## config.mk

```make
export PLATFORM = ihp-sg13g2
export DESIGN_NAME = sram_arbiter
export DESIGN_NICKNAME = d
export VERILOG_FILES = /design/src/rtl/sram_arbiter.sv
export SDC_FILE = /design/constraint.sdc
export NUM_CORES = 1
export LEC_CHECK = 0
export BUFFER_PORTS_ARGS = -buffer_cell sg13g2_buf_2
export CAP_MARGIN = 20
export CORE_AREA = 18 18 83 86
export DETAILED_ROUTE_END_ITERATION = 16
export DIE_AREA = 0 0 101 104
export PLACE_DENSITY = 0.76
export SLEW_MARGIN = 15
export SYNTH_ARGS = -nofsm -noshare
export SYNTH_HDL_FRONTEND = slang
export SYNTH_SLANG_ARGS = --single-unit
```

## constraint.sdc

```tcl
create_clock -name CLK -period 0.8 [get_ports CLK]
set_clock_uncertainty 0.1 [all_clocks]
set_input_delay 0 -clock CLK [delete_from_list [all_inputs] [get_ports CLK]]
set_output_delay 0 -clock CLK [all_outputs]
set_load 0.02 [all_outputs]
```

## src/rtl/sram_arbiter.sv

```systemverilog
// Two-requester arbiter and sequencer for a 16x8 single-port synchronous SRAM.
// Define SRAM_ARB_RR_EN for round-robin arbitration; otherwise requester 0 has fixed priority.
module sram_arbiter #(
    parameter int ADDR_W = 4,
    parameter int DATA_W = 8
) (
    input  logic              CLK,
    input  logic              RST,
    input  logic              REQ0,
    input  logic              WE0,
    input  logic [ADDR_W-1:0] ADDR0,
    input  logic [DATA_W-1:0] WDATA0,
    output logic              GNT0,
    output logic              RVALID0,
    output logic [DATA_W-1:0] RDATA0,
    input  logic              REQ1,
    input  logic              WE1,
    input  logic [ADDR_W-1:0] ADDR1,
    input  logic [DATA_W-1:0] WDATA1,
    output logic              GNT1,
    output logic              RVALID1,
    output logic [DATA_W-1:0] RDATA1,
    output logic [ADDR_W-1:0] MEM_ADDR,
    output logic [DATA_W-1:0] MEM_WDATA,
    output logic              MEM_WREN,
    input  logic [DATA_W-1:0] MEM_RDATA
);

    logic prio0;

`ifdef SRAM_ARB_RR_EN
    // last_q = 1 means requester 1 was granted last, so requester 0 wins the next tie
    logic last_q, last_d;

    always_comb begin
        last_d = last_q;
        if (GNT0)
            last_d = 1'b0;
        else if (GNT1)
            last_d = 1'b1;
    end

    always_ff @(posedge CLK) begin
        if (RST)
            last_q <= 1'b1;
        else
            last_q <= last_d;
    end

    assign prio0 = last_q;
`else
    assign prio0 = 1'b1;
`endif

    assign GNT0 = !RST && REQ0 && (!REQ1 || prio0);
    assign GNT1 = !RST && REQ1 && !GNT0;

    logic [ADDR_W-1:0] mem_addr_q, mem_addr_d;
    logic [DATA_W-1:0] mem_wdata_q, mem_wdata_d;
    logic              mem_wren_q, mem_wren_d;
    logic              rd1_q, rd1_d, own1_q, own1_d;
    logic              rd2_q, own2_q;

    always_comb begin
        mem_addr_d  = mem_addr_q;
        mem_wdata_d = mem_wdata_q;
        mem_wren_d  = 1'b0;
        if (GNT0) begin
            mem_addr_d  = ADDR0;
            mem_wdata_d = WDATA0;
            mem_wren_d  = WE0;
        end else if (GNT1) begin
            mem_addr_d  = ADDR1;
            mem_wdata_d = WDATA1;
            mem_wren_d  = WE1;
        end
        rd1_d  = (GNT0 && !WE0) || (GNT1 && !WE1);
        own1_d = GNT1;
    end

    always_ff @(posedge CLK) begin
        if (RST) begin
            mem_addr_q  <= '0;
            mem_wdata_q <= '0;
            mem_wren_q  <= 1'b0;
            rd1_q       <= 1'b0;
            own1_q      <= 1'b0;
            rd2_q       <= 1'b0;
            own2_q      <= 1'b0;
        end else begin
            mem_addr_q  <= mem_addr_d;
            mem_wdata_q <= mem_wdata_d;
            mem_wren_q  <= mem_wren_d;
            rd1_q       <= rd1_d;
            own1_q      <= own1_d;
            rd2_q       <= rd1_q;
            own2_q      <= own1_q;
        end
    end

    assign MEM_ADDR  = mem_addr_q;
    assign MEM_WDATA = mem_wdata_q;
    assign MEM_WREN  = mem_wren_q;

    // Read data comes straight from the SRAM in the cycle its stage-2 entry is valid
    assign RVALID0 = rd2_q && !own2_q;
    assign RVALID1 = rd2_q && own2_q;
    assign RDATA0  = RVALID0 ? MEM_RDATA : '0;
    assign RDATA1  = RVALID1 ? MEM_RDATA : '0;

endmodule

```

# After elaboration in Yosys (flattened, before gate mapping)
# Cells that the tools add are included.
# W data, S select, Z words.
# op_classes
n_mux	8
reduce_logical	14
# op_table
operator	count
$mux W8	4
$mux W4	2
$logic_and A1 B1 Y1	7
$logic_not A1 Y1	5
$mux W1	2
$reduce_bool A2 Y1	1
$logic_or A1 B1 Y1	1
# totals
reg_bits	17
inputBits	38
output_inout_bits	33
word_cells	29

# Depth between registers and ports, before layout
# Gate-level depths: netlist (run 1).
# depth
word_depth	6
ltp_mapped	5
mapped_depth_nobuf	3

# Least setup slack after synthesis (run 1)
# OpenSTA, ideal clock, no wires.
# synth_timing
kind	reg-to-output
startpoint	register own2_q
endpoint	output port RDATA1[0]
arrival_ps	599
setup_slack_ps	101
stages_incl_launch_ff	4
n_path_buf	1
cell_sequence	dfrbpq_1 > and2_1 > buf_1 > and2_1
# synth_between
elab_chain_cells	2
# synth_lines
item	line	source
start: declaration	62	logic rd2_q, own2_q;
start signal: assignment	97	own2_q <= own1_q;
$logic_and A1 B1 Y1	107	assign RVALID1 = rd2_q && own2_q;
via RVALID1	21	output logic RVALID1,
$mux W8	109	assign RDATA1 = RVALID1 ? MEM_RDATA : '0;
end: declaration	22	output logic [DATA_W-1:0] RDATA1,
# The timed path passes the listed nets, and every way through them passes these cells.

# Worst setup path in the final report (run 1)
# layout_timing
startpoint	register rd2_q
endpoint	output port RDATA0[4]
# layout_between
elab_chain_cells	2
# layout_lines
item	line	source
start: declaration	62	
start signal: assignment	96	rd2_q <= rd1_q;
$logic_and A1 B1 Y1	106	assign RVALID0 = rd2_q && !own2_q;
$mux W8	108	assign RDATA0 = RVALID0 ? MEM_RDATA : '0;
end: declaration	15	output logic [DATA_W-1:0] RDATA0,
# No other way between the ends.

==> metrics.csv, run 1 <==
metric,value,unit
outcome,"complete, but fails checks",
failed_checks,setup timing,
vias,1071,
layout_common_cells,"buf_2 (63), dlygate4sd3_1 (20), tiehi (17), buf_8 (17), dfrbpq_1 (16)",
antenna_found_initial,0,
cts.sinks,17,
core.rowCount,17,
drt_iter0_markers,35,
yosys.area.top_type,dfrbpq_1,
rr_worst_depth,3,
min_path_type,in2reg,
drv_slew,0,
seq_area_frac_synth,0.4646,
p_total,0.001936,W
r2r_end,MEM_WDATA[2]$_SDFFE_PP0P_,
routed_wl,5234,µm
regToRegStartpoint,MEM_WDATA[2]$_SDFFE_PP0P_,
grt_max_degree,9,
crit_path_start_kind,register,
fp.dieW,101,µm
layout_commonest_cell,buf_2,
drc,0,
maxCapViolations,0,
overflow,0,
tap-cell-count,0,
crit_arrival,0.79,ns
syn_inst,104,
wire_per_inst,23.37,µm
period_minus_slack,0.8926,ns
drv_fanout,0,
final_layout_size_suffix_gt1_frac,0.4107,
syn_area_per_cell,17.24,µm²
synthesis.area,1793,µm²
synth_top_area_share,0.4646,
clock_latency,0.19,ns
timing.fmax,1120,MHz
routabilityCongestion,0.5914,
rsz0062_at_grt,yes,
max_slew_margin,0.9377,
grt_pass1_vias,1066,
dr_wl_metal4,88,µm
dieArea,10500,µm²
synth.area.top_cells,"dfrbpq_1 (46%), and2_1 (8.6%), mux2_1 (8.1%), nand2b_1 (7.1%), o21ai_1 (6.1%)",
nNetsFinal,261,
setup_slack,-0.09264,ns
dr.pass1.iters,4,
p_leak,96.72,nW
ys.warnings.count,1,
rrSetupSlack,0.10,ns
setup_violations,17,
area_growth,76.42,%
numPortBuffers,70,
cts.path.max_buffers,2,
post_drt_via_cell_ratio,4.781,
grt_pass1_wl,7675,µm
wl_metal3,2189,µm
worstPathMaxFanout,3,
start_util,0.4337,
path_class,reg2out,
pin_count,71,
coreArea,4133,µm²
hold_viol_final,0,
cp.required,0.70,ns
hold_start,WDATA1[4],
fillers,173,
critPathCaptureType,output port,
place_hpwl,3841,µm
cts.clk_slew.worst_paths,0.06,ns
cts_tree,done,
diodes,0,
ant_nets,0,
power.density,612.0,nW/µm²
crit_path_end,RDATA0[4],
cp-startpoint,rd2_q$_SDFF_PP0_,
htree_levels,2,
die_y,104,µm
cts_buffers,5,
fin_crit_sh,1.116,
synth-seq-cells,17,
wl_metal2,2956,µm
worst_slew_pin_slew,0.1562,ns
dpl_worst_slack,0.01908,ns
vdd_drop_max,0.006689,V
synth_cell_types,18,
cts-root-buf,buf_2,
track_usage,0.06893,
cells in the mapped netlist:
cell type	instances
and2_1	17
dfrbpq_1	17
nand2b_1	14
nor2_1	13
o21ai_1	12
mux2_1	8
mux2_2	4
nor2b_1	4
buf_1	3
buf_16	2
buf_4	2
nor3_1	2
a21oi_1	1
a22oi_1	1
buf_2	1
inv_1	1
nor2b_2	1
tiehi	1
flip-flops by register name (all words and copies together), names as in the netlist:
name and count:
MEM_ADDR 4, MEM_WDATA 8, MEM_WREN 1, own1_q 1
own2_q 1, rd1_q 1, rd2_q 1
power breakdown:
| group | internal, W | switching (W) |
|---|---|---|
| Combinational | 0.000230 | 0.000160 |
| Sequential | 0.00120 | 0.0000173 |
| Clock | 0.000135 | 0.000191 |
through the flow:
step           utilization  hold WS (ns)  TNS (ns)  std cells  cell area (µm²)
5_1_grt             0.7651      0.005653    -2.563        224             3163
4_1_cts             0.7406      0.005748    -1.136        221             3061
6_report            0.7651       0.01470    -1.244        224             3163
3_3_place_gp        0.6045       0.09634         0        192             2498
2_1_floorplan            -     -0.004474         0        120             1909
3_5_place_dp        0.6045       0.09459         0        192             2498
metal layers:
layer / vias to the layer above / share of wire / track usage
Metal1: 570 / - / -
Metal2: 476 / 0.56 / 0.1871
Metal3: 25 / 0.42 / 0.1016
Metal4: 0 / 0.017 / 0
Metal5: - / 0 / 0
kinds of logic after synthesis:
family	share of synthesized area
buf+inv	0.08705
compound gates	0.07184
simple gates	0.2470
flops	0.4646
other cells	0.004049
mux	0.1255
worst min path at each step:
stage,cells past startpoint,end,slack [ns]
floorplan,1,RDATA0[0],-0.004
global placement,3,MEM_WREN$_SDFF_PP0_,0.1
detailed placement,2,MEM_WDATA[4]$_SDFFE_PP0P_,0.09
CTS,4,MEM_ADDR[1]$_SDFFE_PP0P_,0.006
global route,4,MEM_WDATA[3]$_SDFFE_PP0P_,0.006
finish,4,MEM_WDATA[4]$_SDFFE_PP0P_,0.01
timing repair:
item / 4_1_cts / 5_1_grt
pin swaps: 13 / 3
gates resized for setup: 16 / 8
endpoints found under the hold margin: 14 / 3
cloned: 0 / 0
endpoints found under the setup margin: 16 / 18
setup buffers: 4 / 0
hold buffers: 17 / 3
critical path, stage by stage, from the launching register on:
cell and delay (ns):
dfrbpq_1 0.19, nor2b_2 0.13, buf_1 0.10, and2_2 0.12, buf_8 0.08
final cells by class:
| type | instances | area [µm²] | share of cell area |
|---|---|---|---|
| clock inverters | 3 | 16.33 | 0.005164 |
| inverters | 1 | 5.443 | 0.001721 |
| multi-input cells | 77 | 803.8 | 0.2542 |
| flip-flops and latches | 17 | 834.6 | 0.2639 |
| tie cells | 17 | 123.4 | 0.03901 |
| repair buffers | 104 | 1334 | 0.4217 |
| clock buffers | 5 | 45.36 | 0.01434 |
Note: power is estimated with default switching activity, not from simulation.
==> run 2, diff against run 1 <==
--- a/config.mk
+++ b/config.mk
@@ -7,10 +7,12 @@
 export LEC_CHECK = 0
 export BUFFER_PORTS_ARGS = -buffer_cell sg13g2_buf_2
 export CAP_MARGIN = 20
-export CORE_AREA = 18 18 83 86
+export CELL_PAD_IN_SITES_DETAIL_PLACEMENT = 1
+export CELL_PAD_IN_SITES_GLOBAL_PLACEMENT = 1
+export CORE_AREA = 18 18 94 97
 export DETAILED_ROUTE_END_ITERATION = 16
-export DIE_AREA = 0 0 101 104
-export PLACE_DENSITY = 0.76
+export DIE_AREA = 0 0 112 115
+export PLACE_DENSITY = 0.75
 export SLEW_MARGIN = 15
 export SYNTH_ARGS = -nofsm -noshare
 export SYNTH_HDL_FRONTEND = slang
==> run 2 against run 1 <==
Clock-buffer cell count unchanged. Hold slack got worse by 0.0033 ns. Power increased by 6.7%. Global-route usage decreased by 0.073 points. Utilization decreased by 20 points. Critical path depth unchanged. The flow still finishes with violations (setup timing). Largest power group unchanged.
==> metrics.csv, run 2 (synthesis gave the netlist of run 1 again) <==
metric,value,unit,change
setup_slack,-0.08637,ns,+0.006273 ns
overflow,0,,unchanged
fp.dieW,112,µm,+11%
maxCapViolations,0,,unchanged
grt_pass1_wl,9028,µm,+18%
drv_fanout,0,,unchanged
outcome,"complete, but fails checks",,
area_growth,78.24,%,
htree_levels,2,,unchanged
start_util,0.3146,,-0.1191
routabilityCongestion,0.5609,,-5.2%
grt_pass1_vias,1175,,+10%
drv_slew,0,,unchanged
dieArea,12880,µm²,+23%
path_class,reg2out,,
cts_buffers,5,,unchanged
vias,1001,,-6.5%
final_layout_size_suffix_gt1_frac,0.4318,,+0.02110
critPathCaptureType,output port,,
instances_no_fill,220,,-1.8%
finalSetupTns,-1.033,ns,+0.2106 ns
fin_hold_ws,0.01138,ns,-0.003321 ns
cts.sinks,17,,unchanged
globalRoutemetal2Util,0.1868,,-0.0003494
coreArea,5697,µm²,+38%
grt-busiest-layer,Metal2,,
hold_viol_final,0,,unchanged
grt_max_degree,9,,unchanged
timing.fmax,1128,MHz,+0.71%
cp.required,0.70,ns,about the same
cts.path.max_buffers,2,,unchanged
drc,0,,unchanged
worstPathMaxFanout,8,,+5
grt_util_metal4,0,,unchanged
failed_checks,setup timing,,
power.density,646.5,nW/µm²,+5.6%
drt_iter0_markers,43,,+23%
final_core_util,0.5608,,-0.2043
numPortBuffers,70,,unchanged
antenna_found_initial,0,,unchanged
worst_slew_pin_slew,0.1572,ns,+0.001013 ns
dr.pass1.iters,4,,unchanged
max_slew_margin,0.9373,,about the same
fillers,390,,+130%
clock_latency,0.19,ns,about the same
pin_count,71,,unchanged
nNetsFinal,257,,-1.5%
ant_nets,0,,unchanged
tap-cell-count,0,,unchanged
fin_crit_sh,1.108,,-0.007842
setup_violations,16,,-1
cts.clk_slew.worst_paths,0.04,ns,-0.02 ns
layout_commonest_cell,buf_2,,
rsz0062_at_grt,yes,,
period_minus_slack,0.8864,ns,-0.006273 ns
min_path_type,in2reg,,
cts-root-buf,buf_4,,
diodes,0,,unchanged
post_drt_via_cell_ratio,4.550,,-4.8%
wire_per_inst,26.87,µm,+15%
cts_tree,done,,
core.rowCount,20,,+3
p_leak,168.8,nW,+74%
dp.cells,192,,unchanged
largest_reg_flops,8,,unchanged
track_usage,0.06820,,-0.0007273
routed_wl,5912,µm,+13%
crit_path_start_kind,register,,
die_y,115,µm,+11%
layout_common_cells,"buf_2 (56), buf_8 (21), dlygate4sd3_1 (18), tiehi (17), dfrbpq_1 (15)",,
vdd_drop_max,0.002626,V,-61%
grt_use_metal3,0.09873,,-0.002919
crit_arrival,0.79,ns,about the same
place_hpwl,4296,µm,+12%
==> run 2: cell types whose count changed in the layout (fill, tap and decap cells not counted), sizes merged <==
cell / delta
buf: -2
dlygate4sd3: -2
==> run 2: repair_timing <==
item                                    CTS  global route
gates resized for setup                  21            11
endpoints found under the hold margin    17             0
pin swaps                                17             1
hold buffers                             18             0
setup buffers                             2             1
endpoints found under the setup margin   16            18
==> run 2: power breakdown <==
part	total, W	internal, W	switching, W
sequential	0.00122	0.00121	0.0000163
clock	0.000453	0.000241	0.000212
combinational	0.000389	0.000226	0.000163
total	0.00207	0.00167	0.000391
==> run 2: metrics by stage <==
step / setup slack, ns / power (W) / cell area [µm²]
finish: -0.08637 / 0.002066 / 3195
global route: -0.1398 / 0.002166 / 3195
CTS: -0.07811 / 0.002070 / 3150
detailed placement: 0.03829 / 0.001540 / 2488
global placement: 0.05392 / 0.001531 / 2488
floorplan: 0.1007 / 0.001418 / 1909
==> run 2: layout make-up <==
type,count,area [µm²],share of cell area
Timing Repair Buffer,100,1334,0.4174
Sequential cell,17,836.4,0.2618
Multi-Input combinational cell,77,807.4,0.2527
Tie cell,17,123.4,0.03861
Clock buffer,5,72.58,0.02271
Clock inverter,3,16.33,0.005111
Inverter,1,5.443,0.001704
==> run 2: per-layer routing <==
metal   part of all wire  wire, µm  vias up
Metal1                 -         -      563
Metal2              0.57      3381      438
Metal3              0.43      2530        0
Metal4                 0         0        0
Metal5                 0         0        -
==> run 2: worst max-delay path: stages (launching register included) <==
cell and delay, ns:
dfrbpq_2 0.19, nor2b_2 0.12, buf_8 0.09, and2_2 0.11
buf_8 0.08
==> run 2: path summary, 6_finish.rpt <==
| kind | start | cells past startpoint | slack (ns) | to |
|---|---|---|---|---|
| setup / recovery | rd2_q$_SDFF_PP0_ | 4 | -0.09 | RDATA0[6] |
| hold / removal | WDATA1[7] | 4 | 0.01 | MEM_WDATA[7]$_SDFFE_PP0P_ |
| setup reg to reg | MEM_WDATA[0]$_SDFFE_PP0P_ | 3 | 0.13 | MEM_WDATA[0]$_SDFFE_PP0P_ |
| hold reg to reg | rd1_q$_SDFF_PP0_ | 1 | 0.16 | rd2_q$_SDFF_PP0_ |
==> run 3, diff against run 2 <==
--- a/config.mk
+++ b/config.mk
@@ -12,7 +12,7 @@
 export CORE_AREA = 18 18 94 97
 export DETAILED_ROUTE_END_ITERATION = 16
 export DIE_AREA = 0 0 112 115
-export PLACE_DENSITY = 0.75
+export PLACE_DENSITY = 0.74
 export SLEW_MARGIN = 15
 export SYNTH_ARGS = -nofsm -noshare
 export SYNTH_HDL_FRONTEND = slang
==> run 3 against run 2 <==
The run still ends with setup timing unresolved. Routed wire length increased by 0.24%. Sequential power about the same. Critical endpoint is now RDATA0[5]. Via count increased by 3.3%. Non-clock buffer count increased by 1. Utilization decreased by 0.48 points. Highest routed layer is now Metal4. Clock-buffer cell count unchanged.
==> metrics.csv, run 3 (synthesis gave the netlist of run 1 again) <==
metric,value,unit,change
diodes,0,,unchanged
path_class,reg2out,,
worst_slew_pin_slew,0.1410,ns,-0.01623 ns
grt_max_degree,9,,unchanged
drt_iter0_markers,65,,+51%
post_drt_via_cell_ratio,4.679,,+2.8%
clock_latency,0.18,ns,about the same
cts_tree,done,,
top_layer,Metal4,,
setup_violations,17,,+1
dr_wl_metal4,15,µm,+15 µm
fin_area,3168,µm²,-0.85%
failed_checks,setup timing,,
grt_pass1_wl,8913,µm,-1.3%
timing.fmax,1086,MHz,-3.8%
period_minus_slack,0.9210,ns,+0.03464 ns
fin_crit_sh,1.151,,+0.04330
ant_nets,0,,unchanged
overflow,0,,unchanged
htree_levels,2,,unchanged
nNetsFinal,258,,+0.39%
die_y,115,µm,unchanged
largest_reg_flops,8,,unchanged
p_total,0.002064,W,about the same
maxCapViolations,0,,unchanged
worstPathMaxFanout,4,,-4
final_core_util,0.5561,,-0.004777
vdd_drop_max,0.01010,V,+280%
wl_metal3,2502,µm,-1.1%
wire_per_inst,26.81,µm,-0.22%
drv_fanout,0,,unchanged
placed_area,2489,µm²,about the same
routed_wl,5926,µm,+0.24%
vias,1034,,+3.3%
min_path_type,in2reg,,
cts.clk_slew.worst_paths,0.04,ns,about the same
path_delay_family,simple AND/OR/NAND/NOR gates,,
track_usage,0.06788,,-0.0003283
core.rowCount,20,,unchanged
grt_pass1_vias,1154,,-1.8%
layout_common_cells,"buf_2 (59), buf_8 (19), dlygate4sd3_1 (18), tiehi (17), dfrbpq_1 (16)",,
hold_viol_final,0,,unchanged
max_slew_margin,0.9438,,+0.006474
setup_slack,-0.1210,ns,-0.03464 ns
rsz0062_at_grt,yes,,
antenna_found_initial,0,,unchanged
cp.required,0.70,ns,about the same
area_growth,76.72,%,
cts.sinks,17,,unchanged
layout_commonest_cell,buf_2,,
crit_slowest_cell,dfrbpq_1,,
coreArea,5697,µm²,unchanged
drv_slew,0,,unchanged
cts.path.max_buffers,2,,unchanged
crit_buf_inv,2,,unchanged
final_layout_size_suffix_gt1_frac,0.4163,,-0.01553
crit_arrival,0.82,ns,+0.03 ns
tap-cell-count,0,,unchanged
p_leak,169.1,nW,+0.19%
fp.dieW,112,µm,unchanged
slowest_delay,0.19,ns,about the same
wl_metal2,3408,µm,+0.80%
drc,0,,unchanged
start_util,0.3146,,unchanged
routabilityCongestion,0.5468,,-2.5%
critPathCaptureType,output port,,
cts_buffers,5,,unchanged
dr.pass1.iters,4,,unchanged
pin_count,71,,unchanged
cts-root-buf,buf_4,,
place_hpwl,4329,µm,+0.79%
power.density,651.5,nW/µm²,+0.78%
dieArea,12880,µm²,unchanged
numPortBuffers,70,,unchanged
crit_path_cell_trace,"nor2b_2, buf_2, and2_1, buf_8",,
outcome,"complete, but fails checks",,
crit_path_start_kind,register,,
==> run 3: cell count changes in the layout (fill, tap and decap cells not counted) <==
cell,previous run,this run
buf_8,21,19
and2_1,11,14
and2_2,6,3
buf_2,56,59
dfrbpq_2,2,1
dfrbpq_1,15,16
==> run 3: per-layer routing <==
metal / vias up / global-route usage
Metal5: - / 0
Metal3: 4 / 0.09394
Metal2: 465 / 0.1918
Metal4: 0 / 0
Metal1: 565 / -
==> run 3: path summary, 6_finish.rpt <==
| path | startpoint | endpoint | slack (ns) | cells past startpoint |
|---|---|---|---|---|
| worst min-delay path | ADDR1[0] | MEM_ADDR[0]$_SDFFE_PP0P_ | 0.01 | 4 |
| worst max register to register | MEM_WDATA[3]$_SDFFE_PP0P_ | MEM_WDATA[3]$_SDFFE_PP0P_ | 0.10 | 3 |
| worst max-delay path | rd2_q$_SDFF_PP0_ | RDATA0[5] | -0.12 | 4 |
| worst min register to register | rd1_q$_SDFF_PP0_ | rd2_q$_SDFF_PP0_ | 0.16 | 1 |
==> run 3: where the power goes <==
part           internal, W  switching, W
clock network     0.000241      0.000214
logic             0.000222      0.000165
registers          0.00121     0.0000161
total              0.00167      0.000395
==> run 3: through the flow <==
| stage | setup WS, ns | std cells | TNS (ns) | hold slack, ns |
|---|---|---|---|---|
| 6_report | -0.1210 | 221 | -1.274 | 0.01400 |
| 3_3_place_gp | 0.05577 | 192 | 0 | 0.08834 |
| 2_1_floorplan | 0.1007 | 120 | 0 | -0.004474 |
| 5_1_grt | -0.1721 | 221 | -2.214 | 0.02102 |
| 3_5_place_dp | 0.03377 | 192 | 0 | 0.09235 |
| 4_1_cts | -0.08744 | 221 | -1.180 | 0.007178 |
==> run 3: layout make-up <==
class	instances	area (µm²)
multi-input cells	77	802.0
tie cells	17	123.4
clock buffers	5	72.58
fillers	390	2529
clock inverters	3	16.33
repair buffers	101	1314
flip-flops and latches	17	834.6
inverters	1	5.443
==> run 3: worst register-to-register path: cells and delay by family, from the launching register on <==
| family | cells | stage delay [ns] |
|---|---|---|
| flops | 1 | 0.18 |
| mux | 1 | 0.13 |
| compound gates | 1 | 0.12 |
| simple gates | 1 | 0.05 |
==> run 3: repair_timing <==
| action | CTS | global route |
|---|---|---|
| hold buffers | 18 | 0 |
| setup endpoints to repair | 17 | 18 |
| pin swaps | 17 | 1 |
| gates resized for setup | 19 | 5 |
| hold endpoints to repair | 15 | 0 |
| setup buffers | 3 | 1 |
